`config.mk`:
```
export PLATFORM = asap7
export DESIGN_NAME = rf_write_sched
export DESIGN_NICKNAME = d
export VERILOG_FILES = /design/src/rtl/rf_write_sched.sv
export SDC_FILE = /design/constraint.sdc
export NUM_CORES = 1
export LEC_CHECK = 0
export BUFFER_PORTS_ARGS = -buffer_cell BUFx2_ASAP7_75t_R
export CAP_MARGIN = 15
export CORE_MARGIN = 1
export CORE_UTILIZATION = 33
export CORNER = WC
export CTS_BUF_LIST = BUFx4_ASAP7_75t_R
export CTS_CLUSTER_SIZE = 25
export DETAILED_ROUTE_END_ITERATION = 10
export PLACE_DENSITY_LB_ADDON = 0.25
export RECOVER_POWER = 50
export SYNTH_ARGS = -nofsm -noshare
export SYNTH_HDL_FRONTEND = slang
export SYNTH_SLANG_ARGS = --single-unit
```
`constraint.sdc`:
```
# times in ps, capacitances in fF
create_clock -name clk -period 1030 [get_ports clk]
set_clock_uncertainty 15 [all_clocks]
set_input_delay 206 -clock clk [delete_from_list [all_inputs] [get_ports clk]]
set_output_delay 206 -clock clk [all_outputs]
set_load 2 [all_outputs]
```
`src/rtl/rf_write_sched.sv`:
```
// rtl/rf_write_sched.sv - write-port arbiter and pending-write scoreboard for the 32x64 register file
module rf_write_sched #(
    parameter int NREG     = 32,
    parameter int AW       = 5,
    parameter int DW       = 64,
    parameter int ZERO_REG = 31
) (
    input  logic            clk,
    input  logic            rst,
    input  logic            a_valid,
    output logic            a_ready,
    input  logic [AW-1:0]   a_reg,
    input  logic [DW-1:0]   a_data,
    input  logic            b_valid,
    output logic            b_ready,
    input  logic [AW-1:0]   b_reg,
    input  logic [DW-1:0]   b_data,
    input  logic            iss_en,
    input  logic [AW-1:0]   iss_reg,
    input  logic [AW-1:0]   rd1_reg,
    input  logic [AW-1:0]   rd2_reg,
    output logic            rd1_busy,
    output logic            rd2_busy,
    output logic            RegWrite,
    output logic [AW-1:0]   WriteRegister,
    output logic [DW-1:0]   WriteData,
    output logic [NREG-1:0] pending
);

    typedef enum logic {PTR_A = 1'b0, PTR_B = 1'b1} ptr_t;

    localparam logic [AW-1:0] ZREG = AW'(ZERO_REG);

    ptr_t            rrptr;
    logic            a_gnt;
    logic            b_gnt;
    logic            a_wr;
    logic            b_wr;
    logic [NREG-1:0] pending_nxt;

    // Grants are gated by reset so a request in the reset cycle is simply dropped.
    always_comb begin
        a_gnt = !rst && a_valid && (!b_valid || rrptr == PTR_A);
        b_gnt = !rst && b_valid && (!a_valid || rrptr == PTR_B);
        a_wr  = a_gnt && (a_reg != ZREG);
        b_wr  = b_gnt && (b_reg != ZREG);
    end

    assign a_ready = a_gnt;
    assign b_ready = b_gnt;

    // Issue is applied after retirement so a same-cycle set wins over the clear.
    always_comb begin
        pending_nxt = pending;
        if (RegWrite)
            pending_nxt[WriteRegister] = 1'b0;
        if (iss_en && iss_reg != ZREG)
            pending_nxt[iss_reg] = 1'b1;
    end

    always_ff @(posedge clk) begin
        if (rst) begin
            RegWrite      <= 1'b0;
            WriteRegister <= '0;
            WriteData     <= '0;
            pending       <= '0;
            rrptr         <= PTR_A;
        end else begin
            RegWrite <= a_wr || b_wr;
            pending  <= pending_nxt;
            if (a_wr) begin
                WriteRegister <= a_reg;
                WriteData     <= a_data;
            end else if (b_wr) begin
                WriteRegister <= b_reg;
                WriteData     <= b_data;
            end
            if (a_gnt)
                rrptr <= PTR_B;
            else if (b_gnt)
                rrptr <= PTR_A;
        end
    end

    assign rd1_busy = pending[rd1_reg] && (rd1_reg != ZREG);
    assign rd2_busy = pending[rd2_reg] && (rd2_reg != ZREG);

endmodule

```
==> summary.md, run 1 <==
| Metric | Value |
|---|---|
| Ys Warns | 1 |
| Clock-pin slew on the worst setup and hold paths | 50 ps |
| Rows | 62 |
| Period utilisation layout | 74.6% |
| DP Wirelength | 1820 um |
| Startpoint types | primary input |
| CP peak stage delay | 72 ps |
| IO Pins | 264 |
| Fmax | 1300 MHz |
| Post-Syn Instances | 793 |
| Insertion delay to the later sink of the worst-skew pair | 102 ps |
| Min-delay worst type | reg -> reg |
| Crit. End Element | output port |
| Antenna viol nets, final | 0 |
| Seq/Total Area, Yosys | 32.2% |
| FILL cells | 1471 |
| Die Span Y | 18.8 um |
| GRT Resource Usage Total | 7.82% |
| Worst-Margin Slew | 284 ps |
| H-tree lvl count | 3 |
| Layout area overhead | 12.6% |
| Routed len/inst | 2.16 um |
| Syn avg cell area | 0.118 um2 |
| Port Buffers | 263 |
| RSZ-0062 raised after global routing | no |
| Initial Util | 33.2% |
| WS Path Type | in -> out |
| Max Root-Sink Buffers | 2 |
| Post-Syn Area | 93.4 um2 |
| Share of layout cells above drive strength 1 | 52.0% |
| Max-cap viol count | 0 |
| Max rail drop VDD | 0.000728 V |
| Run status | finished, final reports clean |
| Slowest cell on crit path | BUFx2 |
| First-pass GRT wire length | 3560 um |
| Drt initial violations | 135 |
| Total Wirelength | 2340 um |
| Gpl congestion | 0.569 |
| CP Cell Sequence | BUFx2 > NAND2x1 > OA211x2 > AO21x1 > OA211x2 > OR4x1 > BUFx2 |
| Gr ovfl total | 0 |
| Largest net degree at the start of global routing | 69 |
| Final Power | 0.000216 W |
| DR vias/cell | 6.67 |
| Relative slew slack | 11.2% |
| Req. time, crit path | 809 ps |
| Final Setup Violations | 0 |
| Antenna fix cells | 0 |
| Die Area | 354 um2 |
| CTS root buf | BUFx4 |
| Post-cts resize count | 0 |
| Arr. time, crit path | 547 ps |
| CTS tree | built |
| Sum Neg Setup Slack | 0 ps |
| Vias in the first global route | 6957 |
| Total CTS buffers | 9 |
| Post-synth net total | 951 |
| Setup Buffers After CTS | 0 |
| 1st-pass router iterations | 4 |
| Core area | 281 um2 |
| Tmin final | 768 ps |
| Hold_buf cts | 0 |
| Critical-path maximum fanout | 22 |
| Clock sink count | 103 |
| Nets | 1111 |
| LEAKAGE | 1360 nW |
| Fin. max-slew vios | 0 |
| Vias | 7219 |
| Finished Layout Cells | 1082 |
| Yosys cell types | 27 |
| Hold Vio Cnt, Final | 0 |
| Worst hold margin | 90.1 ps |
| Synthesis-stage register bit count | 103 |
| Placed instance count | 1066 |
| PwrDens | 2050 mW/mm2 |
| Drt drc | 0 |
| Die Span X | 18.8 um |
[metal layers]
layer  vias to the layer above  wire, um  GRT usage [%]
M1                        2928         -              -
M2                        3688       885           16.1
M3                         446      1000           14.0
M4                         157       285           4.90
M5                           0       164           3.84
M6                           0         0              0
M7                           -         0              0
[report_power, final]
group          total [W]  internal, W  switching [W]
Combinational  0.0000572    0.0000294      0.0000268
Clock          0.0000546    0.0000172      0.0000374
Sequential      0.000104     0.000101     0.00000254
Total           0.000216     0.000148      0.0000667
[synthesized netlist by cell type]
cell      count  area share [%]
INVx1       125             5.9
DFFHQNx1    103              32
OA21x2      101              11
OA211x2      89              11
OR3x1        80             7.5
AO21x1       52             4.9
BUFx6f       52             8.1
BUFx2        49             3.8
NAND2x1      35             3.3
NOR2x1       35             3.3
AND2x2       17             1.6
AND3x1       12             1.1
BUFx3        10            0.94
BUFx12f       6             1.7
OR4x1         6            0.66
AND5x1        4            0.50
AOI21x1       4            0.50
AND4x1        2            0.22
AOI22x1       2            0.31
BUFx4f        2            0.25
AND2x4        1            0.16
AO211x2       1            0.25
AOI211x1      1            0.19
OA22x2        1            0.16
OA33x2        1            0.16
OR2x6         1            0.19
OR3x2         1            0.11
[critical path: cells and delay by family]
family                 cells  cell delay, ps
buffers and inverters      2             109
AO/OA/AOI/OAI              3             142
AND/OR/NAND/NOR            2              85
[sequential cells by signal (all words and copies together), names as in the netlist]
register       flops
RegWrite           1
rrptr              1
pending           32
WriteData         64
WriteRegister      5
[per-stage QoR]
step | worst slack [ps] | util (%) | instance area [um2]
detailed placement | 264 | 36.6 | 103
floorplan | 315 | - | 93.4
global route | 247 | 37.4 | 105
global placement | 264 | 36.6 | 103
CTS | 263 | 37.4 | 105
finish | 262 | 37.4 | 105
[cells in the final DEF, fill, tap and decap left out]
master / synthesis / routed
INVx6: 0 / 3
NAND2x1: 35 / 35
INVx2: 0 / 2
NOR2x1: 35 / 35
INVx4: 0 / 1
OA33x2: 1 / 1
OR3x1: 80 / 81
BUFx6f: 52 / 1
INVx1: 125 / 123
AND3x1: 12 / 12
AOI21x1: 4 / 4
OR4x1: 6 / 6
BUFx3: 10 / 1
AOI22x1: 2 / 2
AND4x1: 2 / 2
AND2x4: 1 / 1
OR2x6: 1 / 1
CKINVDCx8: 0 / 3
AND5x1: 4 / 4
OA22x2: 1 / 1
OA211x2: 89 / 89
AO211x2: 1 / 1
DFFHQNx1: 103 / 103
AO21x1: 52 / 52
OA21x2: 101 / 101
AOI211x1: 1 / 1
BUFx2: 49 / 266
BUFx4: 0 / 9
AND2x2: 17 / 17
[cell families (layout without fill, tap and decap cells)]
| logic type | count (synthesis) | after routing | share of synthesized area (%) |
|---|---|---|---|
| AO/OA/AOI/OAI | 252 | 252 | 28.6 |
| buffers and inverters | 244 | 409 | 20.7 |
| AND/OR/NAND/NOR | 194 | 194 | 18.6 |
| flip-flops | 103 | 103 | 32.2 |
[final timing paths]
check / start / endpoint / slack [ps] / depth (start not counted)
worst max-delay path: rd1_reg[1] / rd1_busy / 262 / 7
worst min-delay path: pending[31] / pending[31] / 90 / 1
worst max register to register: rrptr / WriteData[62] / 407 / 6
worst min register to register: pending[31] / pending[31] / 90 / 1
[layout make-up]
cell class	count	area, um2	share of cell area [%]
Clock buffer	9	0.919	0.874
Clock inverter	7	1.40	1.33
Inverter	125	5.50	5.23
Multi-Input combinational cell	446	44.0	41.9
Sequential cell	103	30.0	28.6
Tap cell	124	3.62	3.44
Timing Repair Buffer	268	19.6	18.7
No activity file was read; power rests on OpenSTA's default activity.
==> inputs of run 2 (changes only) <==
--- a/config.mk
+++ b/config.mk
@@ -5,6 +5,7 @@
 export SDC_FILE = /design/constraint.sdc
 export NUM_CORES = 1
 export LEC_CHECK = 0
+export ABC_AREA = 1
 export BUFFER_PORTS_ARGS = -buffer_cell BUFx2_ASAP7_75t_R
 export CAP_MARGIN = 15
 export CORE_MARGIN = 1
==> constraint.sdc (replaced) <==
# times in ps, capacitances in fF
create_clock -name clk -period 650 [get_ports clk]
set_clock_uncertainty 15 [all_clocks]
set_input_delay 130 -clock clk [delete_from_list [all_inputs] [get_ports clk]]
set_output_delay 130 -clock clk [all_outputs]
set_load 2 [all_outputs]
==> summary.md, run 2 <==
| Metric | Value |
|---|---|
| Seq/Total Area, Yosys | 28.0% (-4.2 points) |
| Final Setup Violations | 0 (unchanged) |
| Syn avg cell area | 0.111 um2 (-6.1%) |
| Die Area | 401 um2 (+13%) |
| Nets | 1350 (+22%) |
| Worst hold margin | 56.3 ps (-33.8 ps) |
| 1st-pass router iterations | 4 (unchanged) |
| FILL cells | 1733 (+18%) |
| Largest register by flop count | WriteData |
| Worst-Margin Slew | 617 ps (+333 ps) |
| CP Cell Sequence | BUFx2 > INVx1 > AOI211x1 > NOR2x1 > NOR2x1 > OAI21x1 > NAND2x1 > BUFx2 |
| H-tree lvl count | 3 (unchanged) |
| Buf/Inv on CP | 3 (+1) |
| Finished Layout Cells | 1329 (+23%) |
| Share of layout cells above drive strength 1 | 26.8% (-25 points) |
| Top cells by count, synth | INVx1, AOI21x1, NAND2x1 |
| Arr. time, crit path | 451 ps (-96 ps) |
| GRT Resource Usage Total | 8.08% (+0.26 points) |
| Period utilisation layout | 91.7% |
| Insertion delay to the later sink of the worst-skew pair | 99 ps (-3 ps) |
| IO Pins | 264 (unchanged) |
| WS Path Type | in -> out |
| PwrDens | 2780 mW/mm2 (+35%) |
| DR vias/cell | 6.40 (-4.1%) |
| Fmax | 1680 MHz |
| Failing checks | slew limit |
| Total Wirelength | 2650 um (+13%) |
| Startpoint types | primary input |
| DP Wirelength | 2130 um (+17%) |
| Largest registers | WriteData x64, pending x32, WriteRegister x5 |
| Max-cap viol count | 0 (unchanged) |
| CTS root buf | BUFx4 |
| Top cells by area, synth | DFFHQNx1, AOI21x1, OAI21x1 |
| Pre-CTS setup slack | 54.0 ps (-210 ps) |
| Commonest non-fill, non-tap cells in the layout | BUFx2, INVx1, AOI21x1, NAND2x1, OAI21x1 |
| Clock sink count | 103 (unchanged) |
| Layout area overhead | 18.3% |
| Tmin final | 596 ps |
| Drt initial violations | 129 (-4.4%) |
| Reg power frac | 46.0% (-2.2 points) |
| Crit path depth | 8 (+1) |
| Hold Path Depth | 3 (+2) |
| Comb power frac | 32.7% (+6.2 points) |
| LEAKAGE | 1450 nW (+7.1%) |
| Largest net degree at the start of global routing | 79 (+14%) |
| Setup Buffers After CTS | 0 (unchanged) |
| Core area | 320 um2 (+14%) |
| Clock share of power | 21.3% (-4.0 points) |
| Gr ovfl total | 0 (unchanged) |
| Initial Util | 33.5% (+0.26 points) |
| Async set or reset register ratio after synthesis | 0% (unchanged) |
| Min-delay worst type | in -> reg |
| Critical-path maximum fanout | 13 (-41%) |
| Antenna fix cells | 0 (unchanged) |
| NetSw | 0.000122 W (+83%) |
| Die Span X | 20.0 um (+6.4%) |
| Post-cts resize count | 0 (unchanged) |
| Slowest cell on crit path | INVx1 |
| Fin. max-slew vios | 62 (+62) |
| Drt drc | 0 (unchanged) |
| Wl on M2 | 993 um (+12%) |
| Vias | 8505 (+18%) |
| Total CTS buffers | 9 (unchanged) |
| Port Buffers | 263 (unchanged) |
| First-pass GRT wire length | 4190 um (+18%) |
| Most frequent cell after synthesis | INVx1 |
| CTS tree | built |
| Sum Neg Setup Slack | 0 ps (unchanged) |
| Hold_buf cts | 0 (unchanged) |
| Synth area leader | DFFHQNx1 |
| Commonest non-fill, non-tap cell in the layout | BUFx2 |
| Max reg flops | 64 (unchanged) |
| Rows | 66 (+6.5%) |
| RSZ-0062 raised after global routing | no |
| Antenna viol nets, final | 0 (unchanged) |
| CP peak stage delay | 83 ps (+11 ps) |
| Placed instance count | 1313 (+23%) |
| Top cell type's share of synthesized area | 28.0% (-4.2 points) |
| Crit. End Element | output port |
| Routed len/inst | 1.99 um (-7.6%) |
| Die Span Y | 20.0 um (+6.4%) |
| Gpl congestion | 0.570 (about the same) |
| Vias in the first global route | 8241 (+18%) |
| Routed length on M4 | 337 um (+18%) |
| Post-Syn Area | 107 um2 (+15%) |
| Max rail drop VDD | 0.000979 V (+34%) |
| Yosys cell types | 18 (-33%) |
| Clock-pin slew on the worst setup and hold paths | 44 ps (-6 ps) |
| Ys Warns | 1 (unchanged) |
| Cell family with most CP delay | buffers and inverters |
| Run status | finished, violations left |
| M3 wire len | 1140 um (+14%) |
| Main flop type after synthesis | DFFHQNx1 |
| Worst reg2reg path depth | 7 (+1) |
| Post-synth net total | 1128 (+19%) |
| Synthesis-stage register bit count | 103 (unchanged) |
| Max Root-Sink Buffers | 2 (unchanged) |
| Req. time, crit path | 505 ps (-304 ps) |
| Relative slew slack | -92.9% (-100 points) |
| P_int | 0.000229 W (+55%) |
| Switch share | 34.6% (+3.7 points) |
| Post-Syn Instances | 970 (+22%) |
| Hold Vio Cnt, Final | 0 (unchanged) |
| Post-route setup slack | 54.2 ps (-208 ps) |
-- run 2: cell count changes in the layout (fill, tap and decap cells not counted), moves of 83 or more --
cell and delta:
OA21x2 -100, AOI21x1 +168, AND3x1 +83, NAND2x1 +85, OAI21x1 +114, OA211x2 -89
-- run 2: cells by family (layout without fill, tap and decap cells) --
group | count (synthesis) | after routing | share of synthesized area [%]
simple gates | 281 | 281 | 23.2
flops | 103 | 103 | 28.0
compound gates | 327 | 327 | 34.9
buf+inv | 259 | 486 | 13.9
-- run 2: area by class of cell --
cell class | count | area (um2) | area share, %
clock buffer | 10 | 1.02 | 0.804
multi-input combinational | 608 | 62.3 | 49.1
sequential | 103 | 30.0 | 23.7
inverter | 189 | 8.28 | 6.53
timing repair buffer | 281 | 21.0 | 16.6
clock inverter | 6 | 0.452 | 0.356
tap | 132 | 3.85 | 3.03
-- run 2: per-stage QoR --
stage,area (um2),total power [W],util [%]
after floorplan,107,0.000258,-
after global placement,126,0.000284,39.2
after detailed placement,126,0.000285,39.2
after CTS,127,0.000356,39.7
after global routing,127,0.000367,39.6
final,127,0.000353,39.6
-- run 2: worst paths after layout --
kind                from           end  slack, ps
max           rd2_reg[0]      rd2_busy         54
min              b_valid         rrptr         56
max reg2reg        rrptr  WriteData[0]        150
min reg2reg  pending[23]   pending[23]         83
-- run 2: tightest hold or removal path: stages --
cell and delay (ps):
BUFx2 23, OA21x2 30, NOR2x1 12
-- run 2: metal layers --
layer | up-vias | global-route usage, % | share of wire (%)
M1 | 3528 | - | -
M2 | 4366 | 17.1 | 37
M3 | 453 | 14.5 | 43
M4 | 158 | 4.89 | 13
M5 | 0 | 3.37 | 6.6
M6 | 0 | 0 | 0
M7 | - | 0 | 0
-- run 2: power by group through the flow --
| stage | Sequential, W | Clock (W) | Combinational, W |
|---|---|---|---|
| 2_1_floorplan | 0.000168 | 0 | 0.0000896 |
| 3_3_place_gp | 0.000169 | 0 | 0.000116 |
| 3_5_place_dp | 0.000169 | 0 | 0.000116 |
| 4_1_cts | 0.000162 | 0.0000773 | 0.000116 |
| 5_1_grt | 0.000163 | 0.0000816 | 0.000122 |
| 6_report | 0.000162 | 0.0000752 | 0.000115 |
==> inputs of run 3 (changes only) <==
--- a/config.mk
+++ b/config.mk
@@ -5,7 +5,6 @@
 export SDC_FILE = /design/constraint.sdc
 export NUM_CORES = 1
 export LEC_CHECK = 0
-export ABC_AREA = 1
 export BUFFER_PORTS_ARGS = -buffer_cell BUFx2_ASAP7_75t_R
 export CAP_MARGIN = 15
 export CORE_MARGIN = 1
==> summary.md, run 3 (synthesized netlist as in run 1, its figures left out) <==
| Metric | Value |
|---|---|
| Layout Cell Area excl Fill | 105 um2 (-17%) |
| Worst-Margin Slew | 414 ps (-203 ps) |
| Largest net degree at the start of global routing | 69 (-13%) |
| Final Core Density | 37.5% (-2.1 points) |
| Max-cap viol count | 0 (unchanged) |
| Wl on M2 | 873 um (-12%) |
| Initial Util | 33.2% (-0.26 points) |
| Req. time, crit path | 505 ps (about the same) |
| Largest registers | WriteData x64, pending x32, WriteRegister x5 |
| Nets | 1115 (-17%) |
| Fin. max-slew vios | 108 (+74%) |
| Drt initial violations | 130 (+0.78%) |
| Hold EP | pending[3] |
| Worst Setup SP | pending[10] |
| RSZ-0062 raised after global routing | no |
| Rows | 62 (-6.1%) |
| R2R Path End | WriteData[55] |
| IO Pins | 264 (unchanged) |
| Final Setup Violations | 0 (unchanged) |
| Startpoint types | flip-flop |
| Tmin final | 620 ps (+23.7 ps) |
| Commonest non-fill, non-tap cells in the layout | BUFx2, INVx1, DFFHQNx1, OA21x2, OA211x2 |
| Antenna fix cells | 0 (unchanged) |
| Max rail drop VDD | 0.000925 V (-5.5%) |
| 1st-pass router iterations | 4 (unchanged) |
| WS Path Type | reg -> out |
| Die Span X | 18.8 um (-6.0%) |
| Failing checks | slew limit |
| Commonest non-fill, non-tap cell in the layout | BUFx2 |
| Share of layout cells above drive strength 1 | 52.2% (+25 points) |
| Routed len/inst | 2.13 um (+6.9%) |
| Placed instance count | 1070 (-19%) |
| GRT Resource Usage Total | 7.78% (-0.30 points) |
| Drt drc | 0 (unchanged) |
| Fmax | 1610 MHz (-3.8%) |
| Largest register by flop count | WriteData |
| LEAKAGE | 1360 nW (-6.5%) |
| Hold Vio Cnt, Final | 0 (unchanged) |
| Min-delay worst type | in -> reg |
| Antenna viol nets, final | 0 (unchanged) |
| M3 wire len | 975 um (-15%) |
| Max reg flops | 64 (unchanged) |
| Crit. End Element | output port |
| DP Wirelength | 1810 um (-15%) |
| PwrDens | 3200 mW/mm2 (+15%) |
| Setup Buffers After CTS | 0 (unchanged) |
| Total Wirelength | 2310 um (-13%) |
| Layout area overhead | 12.8% |
| H-tree lvl count | 3 (unchanged) |
| Worst reg2reg path depth | 5 (-2) |
| Hold path start | iss_reg[3] |
| CP Cell Sequence | NAND2x1 > OA211x2 > AO21x1 > OA211x2 > OR4x1 > BUFx2 |
| Port Buffers | 263 (unchanged) |
| Finished Layout Cells | 1086 (-18%) |
| Core area | 281 um2 (-12%) |
| Die Span Y | 18.8 um (-6.0%) |
| Vias in the first global route | 6864 (-17%) |
| Vias | 7142 (-16%) |
| Critical-path maximum fanout | 4 (-9) |
| Relative slew slack | -29.5% (+63 points) |
| Final Power | 0.000337 W (-4.5%) |
| Hold Path Depth | 3 (unchanged) |
| Total CTS buffers | 9 (unchanged) |
| Gr ovfl total | 0 (unchanged) |
| Period utilisation layout | 95.3% (+3.6 points) |
| Arr. time, crit path | 475 ps (+24 ps) |
| Placed instance area | 103 um2 (-18%) |
| CTS root buf | BUFx4 |
| Clock sink count | 103 (unchanged) |
| Routed length on M4 | 303 um (-10%) |
| R2r startpoint | rrptr |
| Max Root-Sink Buffers | 2 (unchanged) |
| Sum Neg Setup Slack | 0 ps (unchanged) |
| Die Area | 354 um2 (-12%) |
| Insertion delay to the later sink of the worst-skew pair | 100 ps (about the same) |
| Gpl congestion | 0.560 (-1.8%) |
| Clock-pin slew on the worst setup and hold paths | 50 ps (+7 ps) |
| Post-cts resize count | 0 (unchanged) |
| R2r setup slk | 86 ps (-64 ps) |
| Hold_buf cts | 0 (unchanged) |
| Critical path's most frequent cell | OA211x2 |
| CTS tree | built |
| Slowest cell on crit path | DFFHQNx1 |
| CP peak stage delay | 115 ps (+32 ps) |
| First-pass GRT wire length | 3540 um (-16%) |
| DR vias/cell | 6.58 (+2.8%) |
| Run status | finished, violations left |
## run 3: through the flow
step                      hold WS [ps]  worst slack, ps
after floorplan                   77.5             87.2
after global placement            87.4             38.8
after detailed placement          87.2             37.7
after CTS                         57.0             22.5
after global routing              55.5             8.49
final                             61.9             30.5
## run 3: cell type report
cell class | instances | area [um2]
fillers | 1440 | 176
multi-input cells | 446 | 44.0
flip-flops and latches | 103 | 30.0
repair buffers | 272 | 20.0
inverters | 125 | 5.48
well taps | 124 | 3.62
clock inverters | 7 | 1.37
clock buffers | 9 | 0.919
## run 3: worst max path at each step
| stage | end | slack (ps) | cells past startpoint |
|---|---|---|---|
| 2_1_floorplan | rd1_busy | 87 | 7 |
| 3_3_place_gp | rd2_busy | 39 | 7 |
| 3_5_place_dp | rd2_busy | 38 | 7 |
| 4_1_cts | rd1_busy | 23 | 6 |
| 5_1_grt | rd1_busy | 8 | 6 |
| 6_report | rd1_busy | 30 | 6 |
## run 3: power by group
| part | leakage [nW] | internal, W | total, W | switching, W |
|---|---|---|---|---|
| sequential | 280 | 0.000160 | 0.000164 | 0.00000403 |
| clock | 28.3 | 0.0000262 | 0.0000826 | 0.0000563 |
| combinational | 1050 | 0.0000468 | 0.0000901 | 0.0000423 |
## run 3: per-layer routing
metal / global-route usage [%] / share of wire, % / vias up
M1: - / - / 2936
M2: 15.9 / 38 / 3623
M3: 13.7 / 42 / 437
M4: 5.17 / 13 / 146
M5: 3.76 / 7.0 / 0
M6: 0 / 0 / 0
M7: 0 / 0 / -
## run 3: worst max-delay path, delay by kind of cell (launching register included)
family	cells	cell delay, ps
simple gates	2	81
flops	1	115
compound gates	3	141
buf+inv	1	37
